### src/rtl/calc_sequencer.sv
`default_nettype none
// calc_sequencer: keypad-driven calculator sequencer. Builds signed fixed-point operands
// from key codes and issues one operation at a time to an external start/done ALU.
module calc_sequencer #(
  parameter int WIDTH          = 64,
  parameter int FRAC_DIGITS    = 2,
  parameter int MAX_INT_DIGITS = 9
) (
  input  logic             clk_i,
  input  logic             rst_i,
  input  logic [3:0]       button_i,
  input  logic             is_pressed_i,
  output logic [WIDTH-1:0] operand_a_o,
  output logic [WIDTH-1:0] operand_b_o,
  output logic [1:0]       alu_op_o,
  output logic             alu_start_o,
  input  logic             alu_done_i,
  input  logic [WIDTH-1:0] alu_result_i,
  input  logic             alu_error_i,
  output logic [WIDTH-1:0] display_value_o,
  output logic             display_error_o,
  output logic [2:0]       state_o
);

  localparam logic [2:0] S_IDLE   = 3'd0;
  localparam logic [2:0] S_OPA    = 3'd1;
  localparam logic [2:0] S_OP     = 3'd2;
  localparam logic [2:0] S_OPB    = 3'd3;
  localparam logic [2:0] S_EXEC   = 3'd4;
  localparam logic [2:0] S_RESULT = 3'd5;
  localparam logic [2:0] S_ERROR  = 3'd6;

  localparam logic [1:0] OP_ADD = 2'd0;
  localparam logic [1:0] OP_SUB = 2'd1;
  localparam logic [1:0] OP_MUL = 2'd2;
  localparam logic [1:0] OP_DIV = 2'd3;

  function automatic logic [127:0] pow10_wide(input int n);
    logic [127:0] p;
    p = 128'd1;
    for (int i = 0; i < n; i++) p = p * 128'd10;
    return p;
  endfunction

  localparam logic [WIDTH-1:0] TEN   = WIDTH'(10);
  localparam logic [WIDTH-1:0] SCALE = WIDTH'(pow10_wide(FRAC_DIGITS));

  // Largest entry is 10^(MAX_INT_DIGITS+FRAC_DIGITS)-1 and must stay positive as a signed value.
  localparam logic [127:0] ENTRY_LIMIT = pow10_wide(MAX_INT_DIGITS + FRAC_DIGITS);
  localparam logic [127:0] SIGNED_MAX  = 128'd1 << (WIDTH - 1);

  generate
    if (ENTRY_LIMIT > SIGNED_MAX) begin : g_width_check
      $error("calc_sequencer: WIDTH too small for MAX_INT_DIGITS + FRAC_DIGITS");
    end
  endgenerate

  function automatic logic [WIDTH-1:0] frac_weight(input logic [7:0] k);
    logic [WIDTH-1:0] w;
    w = {{(WIDTH-1){1'b0}}, 1'b1};
    for (int i = 0; i < FRAC_DIGITS; i++)
      if (i + 1 + int'(k) < FRAC_DIGITS) w = w * TEN;
    return w;
  endfunction

  logic [2:0]       state_q, state_d;
  logic [WIDTH-1:0] operand_a_q, operand_a_d;
  logic [WIDTH-1:0] operand_b_q, operand_b_d;
  logic [1:0]       alu_op_q, alu_op_d;
  logic [1:0]       chain_op_q, chain_op_d;
  logic             chain_q, chain_d;
  logic             issue_q, issue_d;
  logic             shift_q, shift_d;
  logic             pressed_q;
  logic [WIDTH-1:0] mag_q, mag_d;
  logic             neg_q, neg_d;
  logic             dec_q, dec_d;
  logic [7:0]       int_cnt_q, int_cnt_d;
  logic [7:0]       frac_cnt_q, frac_cnt_d;

  logic             key_evt;
  logic             is_digit, is_op, is_equal, is_clear, is_toggle, is_neg, is_dec;
  logic [1:0]       key_op;

  assign key_evt = is_pressed_i & ~pressed_q;

  always_comb begin
    is_digit  = 1'b0;
    is_op     = 1'b0;
    is_equal  = 1'b0;
    is_clear  = 1'b0;
    is_toggle = 1'b0;
    is_neg    = 1'b0;
    is_dec    = 1'b0;
    key_op    = OP_ADD;
    if (key_evt) begin
      case (button_i)
        4'hA: begin
          is_op  = 1'b1;
          key_op = shift_q ? OP_DIV : OP_ADD;
        end
        4'hB: begin
          if (shift_q) is_dec = 1'b1;
          else begin
            is_op  = 1'b1;
            key_op = OP_SUB;
          end
        end
        4'hC: begin
          if (shift_q) is_neg = 1'b1;
          else begin
            is_op  = 1'b1;
            key_op = OP_MUL;
          end
        end
        4'hD:    is_toggle = 1'b1;
        4'hE:    is_equal  = 1'b1;
        4'hF:    is_clear  = 1'b1;
        default: is_digit  = 1'b1;
      endcase
    end
  end

  // Entry editing is applied either to the live operand or to a fresh empty one.
  logic             fresh;
  logic [WIDTH-1:0] base_mag, nxt_mag, digit_ext, entry_val;
  logic             base_neg, base_dec, nxt_neg, nxt_dec;
  logic [7:0]       base_int, base_frac, nxt_int, nxt_frac;

  assign fresh     = (state_q == S_IDLE) || (state_q == S_OP) || (state_q == S_RESULT);
  assign digit_ext = {{(WIDTH-4){1'b0}}, button_i};
  assign entry_val = neg_q ? -mag_q : mag_q;

  always_comb begin
    base_mag  = fresh ? '0    : mag_q;
    base_neg  = fresh ? 1'b0  : neg_q;
    base_dec  = fresh ? 1'b0  : dec_q;
    base_int  = fresh ? 8'd0  : int_cnt_q;
    base_frac = fresh ? 8'd0  : frac_cnt_q;
    nxt_mag   = base_mag;
    nxt_neg   = base_neg;
    nxt_dec   = base_dec;
    nxt_int   = base_int;
    nxt_frac  = base_frac;
    if (is_digit) begin
      if (!base_dec) begin
        if (base_int < 8'(MAX_INT_DIGITS)) begin
          nxt_mag = base_mag * TEN + digit_ext * SCALE;
          nxt_int = base_int + 8'd1;
        end
      end else if (base_frac < 8'(FRAC_DIGITS)) begin
        nxt_mag  = base_mag + digit_ext * frac_weight(base_frac);
        nxt_frac = base_frac + 8'd1;
      end
    end else if (is_neg) begin
      nxt_neg = ~base_neg;
    end else if (is_dec) begin
      nxt_dec = 1'b1;
    end
  end

  logic entry_key, load_entry, div_zero;
  assign entry_key = is_digit | is_neg | is_dec;
  assign div_zero  = (alu_op_q == OP_DIV) && (operand_b_q == '0);

  always_comb begin
    state_d     = state_q;
    operand_a_d = operand_a_q;
    operand_b_d = operand_b_q;
    alu_op_d    = alu_op_q;
    chain_d     = chain_q;
    chain_op_d  = chain_op_q;
    issue_d     = 1'b0;
    shift_d     = shift_q;
    mag_d       = mag_q;
    neg_d       = neg_q;
    dec_d       = dec_q;
    int_cnt_d   = int_cnt_q;
    frac_cnt_d  = frac_cnt_q;
    load_entry  = 1'b0;

    if (is_toggle)    shift_d = ~shift_q;
    else if (key_evt) shift_d = 1'b0;

    if (is_clear) begin
      state_d     = S_IDLE;
      operand_a_d = '0;
      operand_b_d = '0;
      alu_op_d    = OP_ADD;
      chain_d     = 1'b0;
      chain_op_d  = OP_ADD;
      mag_d       = '0;
      neg_d       = 1'b0;
      dec_d       = 1'b0;
      int_cnt_d   = 8'd0;
      frac_cnt_d  = 8'd0;
    end else begin
      case (state_q)
        S_IDLE: if (entry_key) begin
          load_entry = 1'b1;
          state_d    = S_OPA;
        end
        S_OPA: begin
          if (is_op) begin
            operand_a_d = entry_val;
            alu_op_d    = key_op;
            state_d     = S_OP;
          end else if (entry_key) load_entry = 1'b1;
        end
        S_OP: begin
          if (is_op) alu_op_d = key_op;
          else if (entry_key) begin
            load_entry = 1'b1;
            state_d    = S_OPB;
          end
        end
        S_OPB: begin
          if (is_equal || is_op) begin
            operand_b_d = entry_val;
            chain_d     = is_op;
            chain_op_d  = key_op;
            issue_d     = 1'b1;
            state_d     = S_EXEC;
          end else if (entry_key) load_entry = 1'b1;
        end
        S_EXEC: begin
          // The request cycle never accepts a done, so a result always follows the pulse.
          if (issue_q) begin
            if (div_zero) state_d = S_ERROR;
          end else if (alu_done_i) begin
            if (alu_error_i) state_d = S_ERROR;
            else begin
              operand_a_d = alu_result_i;
              if (chain_q) begin
                alu_op_d = chain_op_q;
                state_d  = S_OP;
              end else begin
                state_d  = S_RESULT;
              end
            end
          end
        end
        S_RESULT: begin
          if (is_op) begin
            alu_op_d = key_op;
            state_d  = S_OP;
          end else if (is_digit) begin
            load_entry = 1'b1;
            state_d    = S_OPA;
          end
        end
        S_ERROR: ;
        default: state_d = S_IDLE;
      endcase
    end

    if (load_entry) begin
      mag_d      = nxt_mag;
      neg_d      = nxt_neg;
      dec_d      = nxt_dec;
      int_cnt_d  = nxt_int;
      frac_cnt_d = nxt_frac;
    end
  end

  always_ff @(posedge clk_i or posedge rst_i) begin
    if (rst_i) begin
      state_q     <= S_IDLE;
      operand_a_q <= '0;
      operand_b_q <= '0;
      alu_op_q    <= OP_ADD;
      chain_q     <= 1'b0;
      chain_op_q  <= OP_ADD;
      issue_q     <= 1'b0;
      shift_q     <= 1'b0;
      pressed_q   <= 1'b0;
      mag_q       <= '0;
      neg_q       <= 1'b0;
      dec_q       <= 1'b0;
      int_cnt_q   <= 8'd0;
      frac_cnt_q  <= 8'd0;
    end else begin
      state_q     <= state_d;
      operand_a_q <= operand_a_d;
      operand_b_q <= operand_b_d;
      alu_op_q    <= alu_op_d;
      chain_q     <= chain_d;
      chain_op_q  <= chain_op_d;
      issue_q     <= issue_d;
      shift_q     <= shift_d;
      pressed_q   <= is_pressed_i;
      mag_q       <= mag_d;
      neg_q       <= neg_d;
      dec_q       <= dec_d;
      int_cnt_q   <= int_cnt_d;
      frac_cnt_q  <= frac_cnt_d;
    end
  end

  always_comb begin
    case (state_q)
      S_OPA, S_OPB:             display_value_o = entry_val;
      S_OP, S_EXEC, S_RESULT:   display_value_o = operand_a_q;
      default:                  display_value_o = '0;
    endcase
  end

  assign operand_a_o     = operand_a_q;
  assign operand_b_o     = operand_b_q;
  assign alu_op_o        = alu_op_q;
  assign alu_start_o     = (state_q == S_EXEC) && issue_q && !div_zero;
  assign display_error_o = (state_q == S_ERROR);
  assign state_o         = state_q;

endmodule
`default_nettype wire
### config.mk
export PLATFORM = ihp-sg13g2
export DESIGN_NAME = calc_sequencer
export DESIGN_NICKNAME = d
export VERILOG_FILES = /design/src/rtl/calc_sequencer.sv
export SDC_FILE = /design/constraint.sdc
export NUM_CORES = 1
export LEC_CHECK = 0
export BUFFER_PORTS_ARGS = -buffer_cell sg13g2_buf_2
export CORE_ASPECT_RATIO = 1.5
export CORE_MARGIN = 22
export CORE_UTILIZATION = 57
export DETAILED_ROUTE_END_ITERATION = 10
export PLACE_DENSITY = 0.85
export SKIP_LAST_GASP = 1
export SYNTH_ARGS = -nofsm -noshare
export SYNTH_HDL_FRONTEND = slang
export SYNTH_SLANG_ARGS = --single-unit
### constraint.sdc
create_clock -name clk_i -period 4.4 [get_ports clk_i]
set_input_delay 0.66 -clock clk_i [delete_from_list [all_inputs] [get_ports clk_i]]
set_output_delay 0.66 -clock clk_i [all_outputs]
set_load 0.01 [all_outputs]
# After elaboration in Yosys (flattened, before gate mapping)
# Index checks and enable logic that the tools add are counted.
# totals
word_cells	194
input_bits	73
register_bits	221
out_inout_bits	199
# op_classes
add_sub_neg	7
order_cmp	4
n_reduce_logical	25
eq_ne	27
n_bitwise	6
multipliers	4
mux	107
# op_table
cell	count
2-to-1 mux 64 bit	23
case mux 64 bit (2 select lines)	2
multiplier 64 x 3 -> 63 bit, second input constant	2
2-to-1 mux 8 bit	11
adder 64 x 11 -> 64 bit	1
adder 64 bit	1
logical NOT 64 bit	1
multiplier 4 x 64 -> 64 bit	1
negator 64 bit	1
2-to-1 mux 1 bit	40
2-to-1 mux 3 bit	13
!= test 3 bit, second input constant	9
equality test 4 bit, second input constant	6
2-to-1 mux 2 bit	12
case mux 3 bit (7 select lines)	1
< comparator 9 x 2 -> 1 bit, second input constant	2
adder 8 x 1 -> 8 bit, second input constant	2
!= test 4 bit, second input constant	3
adder 1 x 8 -> 9 bit, first input constant	1
adder 2 x 8 -> 9 bit, first input constant	1
equality test 3 bit, second input constant	3
multiplier 4 x 5 -> 9 bit, second input constant	1
AND reduction 9 bit	1
< comparator 8 x 2 -> 1 bit, second input constant	1
other kinds (26)	41

# Depth between registers and ports, before layout
# Gate-level depths: netlist (run 1).
# depth
depth_word	21
mapped_depth	24
mapped_depth_nobuf	15

# Least setup slack after synthesis (run 1)
# No wires, ideal clock.
# synth_timing
kind	register -> output
start	register mag_q[0]
end	output port display_value_o[63]
setup_slack_ns	1.162
stages_incl_launch_ff	22
t_required_ns	3.740
path_buffers	7
arrival_time_ns	2.578
cell_sequence	dfrbpq_1 -> buf_2 -> buf_4 -> or4_1 -> buf_1 -> or4_1 -> buf_4 -> or3_1 -> buf_2 -> nor4_2 -> nand3_1 -> buf_2 -> or4_1 -> buf_2 -> nand3b_1 -> nand2b_1 -> nor3_1 -> nand2b_1 -> nor3_1 -> nor2_1 -> xnor2_1 -> o21ai_1
# synth_via
elab_chain_cells	3
# synth_lines
item	line	rtl
start, declared	75	logic [WIDTH-1:0] mag_q, mag_d;
start signal, assigned	292	mag_q <= mag_d;
negator 64 bit	132	assign entry_val = neg_q ? -mag_q : mag_q;
2-to-1 mux 64 bit	132	
case mux 64 bit (2 select lines)	301	case (state_q)
end, declared	20	output logic [WIDTH-1:0] display_value_o,
# No other way between the ends.

# Worst setup path in the final report (run 1)
# layout_timing
start	register mag_q[2]
end	output port display_value_o[63]
# The elaborated chain is that of the path after synthesis.

==> results of run 1 <==
-- state kept, by name (all words and copies together) (netlist names) --
name         cells
mag_q           64
operand_a_o     64
operand_b_o     64
frac_cnt_q       8
int_cnt_q        8
state_o          3
alu_op_o         2
chain_op_q       2
chain_q          1
dec_q            1
issue_q          1
neg_q            1
pressed_q        1
shift_q          1
-- Yosys cell counts --
master / number / area (µm²)
xnor2_1: 180 / 2610
nor3_2: 7 / 114
buf_1: 322 / 2340
nand3b_1: 31 / 394
a21o_1: 80 / 1020
nor4_1: 52 / 566
inv_2: 2 / 14.5
and4_1: 26 / 377
dfrbpq_1: 221 / 10800
inv_1: 219 / 1190
nor2_2: 1 / 10.9
and2_1: 98 / 889
o21ai_1: 507 / 4600
a21oi_1: 222 / 2010
nand3_1: 207 / 1880
nor3_1: 148 / 1340
or2_1: 70 / 635
nand2_2: 3 / 32.7
or3_1: 44 / 559
nor2b_1: 55 / 499
buf_8: 20 / 472
nor4_2: 16 / 348
a21oi_2: 5 / 72.6
nand2_1: 402 / 2920
mux2_1: 36 / 653
nand4_1: 69 / 751
xor2_1: 85 / 1230
buf_2: 77 / 699
nor2_1: 267 / 1940
and3_1: 40 / 508
a22oi_1: 163 / 1770
a221oi_1: 61 / 885
or4_1: 17 / 247
nand2b_1: 100 / 907
buf_4: 67 / 973
a21o_2: 2 / 29.0
buf_16: 2 / 90.7
-- power by group through the flow --
stage | sequential, mW | clock, mW | combinational (mW)
5_1_grt | 3.72 | 1.79 | 4.17
3_3_place_gp | 3.67 | 0 | 3.68
2_1_floorplan | 3.63 | 0 | 2.62
3_5_place_dp | 3.69 | 0 | 3.74
4_1_cts | 3.67 | 1.72 | 3.78
6_report | 3.68 | 1.75 | 3.85
-- layer usage --
layer / up-vias / routed length, µm / GRT usage
Metal3: 2390 / 52700 / 0.209
Metal4: 43 / 20500 / 0.0360
Metal1: 14200 / - / -
Metal2: 14300 / 59000 / 0.392
Metal5: - / 391 / 0
-- metrics by stage --
step	power [mW]	setup WS [ns]	instance area [µm²]
6_report	9.29	0.266	49200
5_1_grt	9.68	0.0275	49200
4_1_cts	9.17	0.264	49200
3_5_place_dp	7.43	0.537	47700
3_3_place_gp	7.36	0.624	47700
2_1_floorplan	6.26	1.16	46400
-- cell type report --
type / instances / area [µm²]
inverters: 221 / 1210
fillers: 4492 / 31800
repair buffers: 729 / 5820
flip-flops and latches: 221 / 10800
multi-input cells: 2994 / 29800
clock buffers: 34 / 1520
-- cell families (layout without fill, tap and decap cells) --
group,Yosys count,count (layout),synth area share
AND/OR/NAND/NOR,1653,1653,0.321
AO/OA/AOI/OAI,1040,1040,0.224
buffers and inverters,709,984,0.124
XOR/XNOR,265,265,0.0829
flip-flops,221,221,0.233
multiplexers,36,36,0.0141
-- final timing paths --
path | startpoint | end | slack, ns | cells past startpoint
min in group asynchronous | rst_i | chain_op_q[1] | 0.71 | 2
worst max-delay path | mag_q[2] | display_value_o[63] | 0.27 | 16
worst min-delay path | int_cnt_q[4] | int_cnt_q[4] | 0.27 | 1
worst max register to register | mag_q[8] | mag_q[61] | 0.40 | 18
max in group asynchronous | rst_i | mag_q[31] | 2.45 | 7
worst min register to register | int_cnt_q[4] | int_cnt_q[4] | 0.27 | 1
-- critical path, stage by stage (launching register included) --
cell	delay [ns]
dfrbpq_1	0.22
buf_1	0.15
or4_1	0.23
or4_1	0.29
or3_1	0.24
nor4_2	0.26
nand3_1	0.25
or4_1	0.29
nand3b_1	0.17
nand2b_1	0.15
nor3_1	0.21
nand2b_1	0.16
nor3_1	0.13
nor2_1	0.07
xnor2_1	0.15
o21ai_1	0.12
buf_2	0.12
-- placed cells by master, fill, tap and decap left out, types with 44 or more instances in the layout --
| cell type | Yosys | layout |
|---|---|---|
| inv_1 | 219 | 218 |
| or2_1 | 70 | 70 |
| xor2_1 | 85 | 85 |
| and2_1 | 98 | 98 |
| nor4_1 | 52 | 52 |
| nand4_1 | 69 | 69 |
| buf_1 | 322 | 439 |
| nand3_1 | 207 | 207 |
| a21o_1 | 80 | 80 |
| nand2b_1 | 100 | 100 |
| xnor2_1 | 180 | 180 |
| a221oi_1 | 61 | 61 |
| or3_1 | 44 | 44 |
| dfrbpq_1 | 221 | 221 |
| o21ai_1 | 507 | 507 |
| a21oi_1 | 222 | 222 |
| nor3_1 | 148 | 148 |
| buf_2 | 77 | 289 |
| nor2b_1 | 55 | 55 |
| nor2_1 | 267 | 267 |
| nand2_1 | 402 | 402 |
| a22oi_1 | 163 | 163 |
==> flow_summary_export.csv, run 1 <==
group,metric,value,unit
pwr,share_seq_of_total_power,0.397,
job,drv_cap,0,
setup_path,path_class,"register to output pin",
synth,synth_cell_types,37,
pwr,internal-power,5.85,mW
cts,ctsHoldBuffers,0,
drt,routedWlPerCell,31.6,µm
placement,post-place-cells,4165,
sta,holdWs,0.273,ns
sta,drv_fanout,0,
sta,post-route-period-util,0.939,
drt,vias,30900,
setup_path,critPathLaunchType,"register",
setup_path,critPathRequiredTime,3.74,ns
sta,relSlewSlack,0.751,
worst_hold_path,hp-class,"register to register",
cts,cts-root-buf,"buf_16",
drt,totalWireLength,133,mm
drt,drt_pass1_iterations,5,
sta,drv_slew,0,
floorplan,die_area,109000,µm²
setup_path,critPathMaxFanout,6,
cts,clock_path_buffers,3,
setup_path,arrival,3.47,ns
floorplan,die_w,277,µm
drt,drc,0,
setup_path,endpoint_kind,"output pin",
cells_and_area,area_growth_syn_to_layout,5.98,%
global_route,grt-ovfl-total,0,
cts,htree_num_levels,2,
floorplan,design.core.area,81000,µm²
floorplan,rows,92,
global_route,grt_pass1_vias,27100,
cells_and_area,post-route-util,0.608,
synth,syn_nets,3997,
sta,min_period,4.13,ns
sta,finalHoldViolCount,0,
synth,syn-instance-count,3924,
placement,portBuffers,271,
cts,cts.sinks,221,
status,status,"finished clean",
pwr,p_per_area,189,nW/µm²
sta,setup_viol,0,
sta,setup_tns,0,ns
pwr,power_frac_comb,0.415,
pwr,power_leakage,2210,nW
drt,drt_iter0_drc,3348,
drt,postRouteAntennaNets,0,
sta,rsz0062_at_grt,"no",
synth,syn_avg_cell_area,11.8,µm²
pwr,p_clk_frac,0.188,
cts,insertion_delay,0.26,ns
synth,synth_seq_cells,221,
placement,dp.final_hpwl,109,mm
global_route,grt_pass1_wl,198,mm
cells_and_area,drive_gt1_frac,0.0860,
cts,tritoncts,"built",
sta,fmax,242,MHz
cts,cts_made_buffers,33,
synth,synth_area,46400,µm²
synth,yosysWarningCount,1,
floorplan,tapCellCount,0,
floorplan,die_height,393,µm
sta,tightest_slew,0.625,ns
pwr,switching_share,0.370,
cells_and_area,nets,4273,
drt,drt-vias-per-instance,7.35,
cells_and_area,antenna_cells,0,
floorplan,ioPinCount,272,
pwr,switchingPower,3.43,mW
global_route,antenna_found_initial,0,
global_route,grt_max_degree,9,
floorplan,start_util,0.573,
cts,cts_setup_buffers,0,
sta,finClkSkew,0.00920,ns
global_route,grtUsageTotal,0.153,
synth,yosysSeqAreaShare,0.233,
placement,place_congestion,0.607,
cells_and_area,stdcell_count,4199,
pwr,irDropWorstVdd,0.0215,V
cts,cts.clk_slew.worst_paths,0.03,ns
cts,post_cts_resize_count,0,
Power figures use the tool's default switching activity.
==> run 2: changes to the inputs <==
Settings changed: CORE_MARGIN 22 to default, REMOVE_ABC_BUFFERS from default to 1.
Clock period 4.4 ns to 3.6 ns, I/O delays scaled along.
==> flow_summary_export.csv, run 2 (same netlist as run 1, synthesis figures left out) <==
group,metric,value,unit
placement,post-place-ws,0.0728,ns
setup_path,worstRegToRegCells,21,
placement,post-place-cells,4281,
sta,setup_tns,0,ns
setup_path,critPathRequiredTime,3.06,ns
cts,insertion_delay,0.26,ns
cts,cts.sinks,221,
global_route,grt_max_degree,9,
setup_path,critPathLaunchType,"register",
cells_and_area,antenna_cells,0,
global_route,grtUsageTotal,0.163,
sta,drv_fanout,0,
pwr,p_per_area,230,nW/µm²
floorplan,ioPinCount,272,
floorplan,design.core.area,80800,µm²
drt,postRouteAntennaNets,0,
sta,relSlewSlack,0.718,
worst_hold_path,hp-class,"register to register",
cts,clock_path_buffers,3,
setup_path,crit_path_end,"display_value_o[23]",
sta,min_period,3.56,ns
pwr,power_leakage,2130,nW
floorplan,tapCellCount,0,
drt,drt_pass1_iterations,6,
cts,htree_num_levels,2,
worst_hold_path,hold_depth,1,
drt,routedWlPerCell,30.6,µm
cells_and_area,fillers,4397,
placement,dp.final_hpwl,109,mm
global_route,grt_pass1_vias,27500,
sta,setup_viol,0,
sta,drv_slew,0,
placement,place_area,48600,µm²
global_route,grt_pass1_wl,198,mm
cells_and_area,final_cell_mix,"buf_1 (564), o21ai_1 (507), nand2_1 (400)",
sta,finalHoldViolCount,0,
sta,tightest_slew,0.708,ns
cells_and_area,final_common_cell,"buf_1",
cts,cts_made_buffers,33,
job,drv_cap,0,
placement,place_congestion,0.633,
drt,drc,0,
cells_and_area,post-route-util,0.627,
global_route,antenna_found_initial,0,
global_route,grt-ovfl-total,0,
cells_and_area,area_growth_syn_to_layout,9.20,%
sta,fmax,281,MHz
sta,rsz0062_at_grt,"yes",
cells_and_area,nets,4443,
placement,portBuffers,271,
setup_path,critPathMaxFanout,5,
cts,cts.clk_slew.worst_paths,0.03,ns
status,status,"finished clean",
setup_path,arrival,3.02,ns
setup_path,reg2reg_to,"mag_q[61]",
pwr,irDropWorstVdd,0.00800,V
floorplan,start_util,0.574,
floorplan,rows,92,
cells_and_area,stdcell_count,4369,
drt,totalWireLength,134,mm
floorplan,die_w,268,µm
cts,tritoncts,"built",
cells_and_area,final_cell_area,50700,µm²
drt,vias,31600,
sta,post-route-period-util,0.988,
cells_and_area,drive_gt1_frac,0.0980,
setup_path,timing.rr.start,"mag_q[12]",
setup_path,path_class,"register to output pin",
setup_path,reg2reg_slack,0.18,ns
floorplan,die_height,384,µm
sta,finClkSkew,0.00525,ns
floorplan,die_area,103000,µm²
setup_path,endpoint_kind,"output pin",
sta,holdWs,0.271,ns
cts,cts-root-buf,"buf_16",
setup_path,crit_path_start,"mag_q[1]",
drt,drt-vias-per-instance,7.23,
sta,layout_setup_ws,0.0441,ns
pwr,power,11.7,mW
drt,drt_iter0_drc,3569,
[run 2: cell types whose count changed in the layout (fill, tap and decap cells not counted), sizes merged]
cell / change
buf: +170
[run 2: layout make-up]
| cell class | count | area, µm² | share of cell area |
|---|---|---|---|
| Clock buffer | 34 | 1520 | 0.0300 |
| Inverter | 221 | 1210 | 0.0239 |
| Multi-Input combinational cell | 2994 | 29900 | 0.590 |
| Sequential cell | 221 | 10800 | 0.214 |
| Timing Repair Buffer | 899 | 7210 | 0.142 |
[run 2: report_power, final]
group / internal (mW) / switching, mW / total (mW)
combinational: 1.87 / 3.16 / 5.03
clock: 1.35 / 0.796 / 2.15
sequential: 4.12 / 0.364 / 4.49
total: 7.35 / 4.32 / 11.7
[run 2: worst max-delay path, cell delays in order, from the launching register on]
cell and delay [ns]:
dfrbpq_2 0.19, or4_1 0.21, or4_1 0.21, buf_1 0.08, buf_1 0.06, buf_1 0.06, buf_1 0.07, buf_1 0.08
buf_1 0.09, buf_1 0.08, buf_1 0.07, buf_1 0.06, buf_1 0.08, buf_1 0.08, buf_1 0.07, buf_1 0.07
buf_1 0.13, nor3_2 0.20, nand3b_1 0.18, or2_1 0.16, o21ai_1 0.11, xnor2_1 0.17, a22oi_1 0.11, inv_1 0.04
buf_2 0.08
[run 2: per-layer routing]
layer	vias to the layer above	wire length (µm)	GRT usage
Metal5	-	538	0.000399
Metal4	68	23400	0.0464
Metal3	2612	49500	0.210
Metal2	14400	60300	0.423
Metal1	14500	-	-
[run 2: how the worst min path moves through the flow]
| stage | start | endpoint | slack [ns] |
|---|---|---|---|
| 2_1_floorplan | frac_cnt_q[2] | frac_cnt_q[2] | 0.25 |
| 3_3_place_gp | frac_cnt_q[2] | frac_cnt_q[2] | 0.26 |
| 3_5_place_dp | frac_cnt_q[3] | frac_cnt_q[3] | 0.27 |
| 4_1_cts | int_cnt_q[5] | int_cnt_q[5] | 0.27 |
| 5_1_grt | frac_cnt_q[3] | frac_cnt_q[3] | 0.28 |
| 6_report | frac_cnt_q[3] | frac_cnt_q[3] | 0.27 |
[run 2: what timing repair did]
| action | in CTS | in global routing |
|---|---|---|
| pin swaps | 4 | 26 |
| setup buffers | 13 | 47 |
| endpoints found under the setup margin | 2 | 42 |
| gates resized for setup | 2 | 26 |
| hold buffers | 0 | 0 |
| endpoints found under the hold margin | 0 | 0 |
==> run 3: changes to the inputs <==
Settings changed: PLACE_DENSITY 0.85 to 0.76, SLEW_MARGIN from default to 20.
==> flow_summary_export.csv, run 3 (same netlist as run 1, synthesis figures left out) <==
group,metric,value,unit
floorplan,design.core.area,80800,µm²
cells_and_area,final_common_cell,"buf_1",
sta,fmax,268,MHz
setup_path,critPathMaxFanout,4,
cts,cts_made_buffers,33,
sta,layout_setup_ws,-0.131,ns
setup_path,arrival,3.19,ns
drt,drt_pass1_iterations,5,
drt,vias,31000,
sta,drv_fanout,0,
cells_and_area,stdcell_count,4353,
sta,drv_slew,0,
cells_and_area,final_cell_mix,"buf_1 (560), o21ai_1 (507), nand2_1 (402)",
drt,drt_iter0_drc,3558,
drt,totalWireLength,135,mm
placement,dp.final_hpwl,110,mm
cts,cts-root-buf,"buf_16",
cts,htree_num_levels,2,
placement,post-place-cells,4266,
cells_and_area,final_cell_area,50500,µm²
setup_path,crit_slowest_cell,"or3_2",
placement,portBuffers,271,
setup_path,endpoint_kind,"output pin",
floorplan,ioPinCount,272,
sta,rsz0062_at_grt,"yes",
job,drv_cap,0,
cts,clock_path_buffers,3,
floorplan,die_height,384,µm
pwr,power,11.6,mW
setup_path,worstRegToRegCells,19,
cells_and_area,drive_gt1_frac,0.0944,
sta,relSlewSlack,0.743,
drt,drt-vias-per-instance,7.13,
cts,insertion_delay,0.27,ns
status,violations,"setup timing",
global_route,grt-ovfl-total,0,
sta,setup_viol,3,
worst_hold_path,hp-class,"register to register",
cells_and_area,area_growth_syn_to_layout,8.91,%
floorplan,rows,92,
floorplan,tapCellCount,0,
setup_path,path_class,"register to output pin",
drt,routed-wl-metal4,19.1,mm
sta,post-route-period-util,1.04,
drt,drc,0,
drt,routedWlPerCell,31.0,µm
cts,cts.sinks,221,
global_route,grtUsageTotal,0.164,
floorplan,die_area,103000,µm²
drt,postRouteAntennaNets,0,
cts,tritoncts,"built",
cts,ctsHoldBuffers,0,
setup_path,max_stage_delay,0.25,ns
cts,cts.clk_slew.worst_paths,0.03,ns
global_route,grt_pass1_vias,27600,
setup_path,critPathLaunchType,"register",
pwr,irDropWorstVdd,0.00998,V
placement,place_congestion,0.592,
setup_path,crit_chain,"or4_1, or4_1, or3_2, nor4_2, nand3_1, buf_1, buf_1, buf_1, buf_1, buf_1, buf_1, buf_1, buf_1, buf_1, buf_1, buf_1, nor3_1, a21oi_2, xor2_1, a22oi_1, inv_1, buf_2",
pwr,p_per_area,230,nW/µm²
cells_and_area,antenna_cells,0,
drt,wl_metal3,52.9,mm
global_route,grt_pass1_wl,199,mm
pwr,power_leakage,2070,nW
sta,finalHoldViolCount,0,
status,status,"complete, but fails checks",
sta,finClkSkew,0.0135,ns
cells_and_area,nets,4427,
setup_path,cpMostUsedCell,"buf_1",
sta,tightest_slew,0.643,ns
floorplan,die_w,268,µm
sta,min_period,3.73,ns
sta,setup_tns,-0.191,ns
floorplan,start_util,0.574,
placement,place_area,48500,µm²
drt,wl_metal2,62.6,mm
setup_path,critPathRequiredTime,3.06,ns
global_route,antenna_found_initial,1,
global_route,grt_max_degree,9,
cells_and_area,post-route-util,0.626,
worst_hold_path,hold_depth,1,
## run 3: cell count changes in the layout (fill, tap and decap cells not counted), moves of 3 or more
cell   before  now
buf_2     324  313
buf_8       3    6
buf_4       9    5
buf_1     564  560
## run 3: final timing paths
kind,startpoint,to,slack (ns)
min in group asynchronous,rst_i,operand_a_o[7],1.04
min,frac_cnt_q[3],frac_cnt_q[3],0.27
max reg2reg,mag_q[35],mag_q[55],0.20
max,mag_q[1],display_value_o[53],-0.13
max in group asynchronous,rst_i,operand_b_o[57],1.82
min reg2reg,frac_cnt_q[3],frac_cnt_q[3],0.27
## run 3: timing repair
item,4_1_cts,5_1_grt
setup buffers,13,42
pin swaps,10,28
resized for setup,7,14
endpoints found under the setup margin,6,42
## run 3: cell type report
type	count	area [µm²]
multi-input cells	2994	29900
clock buffers	34	1520
repair buffers	883	7090
flip-flops and latches	221	10800
inverters	221	1210
fillers	4705	30200
## run 3: critical path, delay by kind of cell, from the launching register on
family | cells | cell delay, ns
AOI/OAI and AO/OA | 2 | 0.28
xor gates and xnor gates | 1 | 0.20
buffers and inverters | 13 | 0.98
DFF | 1 | 0.19
and+or+nand+nor | 6 | 1.27
## run 3: per-layer routing
metal / vias up / global-route usage / part of all wire
Metal1: 14500 / - / -
Metal2: 14400 / 0.426 / 0.46
Metal3: 2127 / 0.225 / 0.39
Metal4: 30 / 0.0296 / 0.14
Metal5: - / 0.000200 / 0.0012
## run 3: metrics by stage
| step | worst slack (ns) | hold WS (ns) |
|---|---|---|
| 2_1_floorplan | -0.970 | 0.255 |
| 3_3_place_gp | -0.114 | 0.263 |
| 3_5_place_dp | -0.143 | 0.266 |
| 4_1_cts | -0.0482 | 0.273 |
| 5_1_grt | -0.345 | 0.283 |
| 6_report | -0.131 | 0.269 |
## run 3: power by group
| group | internal [mW] | switching [mW] | total, mW |
|---|---|---|---|
| clock | 1.35 | 0.802 | 2.16 |
| combinational | 1.84 | 3.14 | 4.98 |
| sequential | 4.12 | 0.347 | 4.47 |
| total | 7.31 | 4.29 | 11.6 |
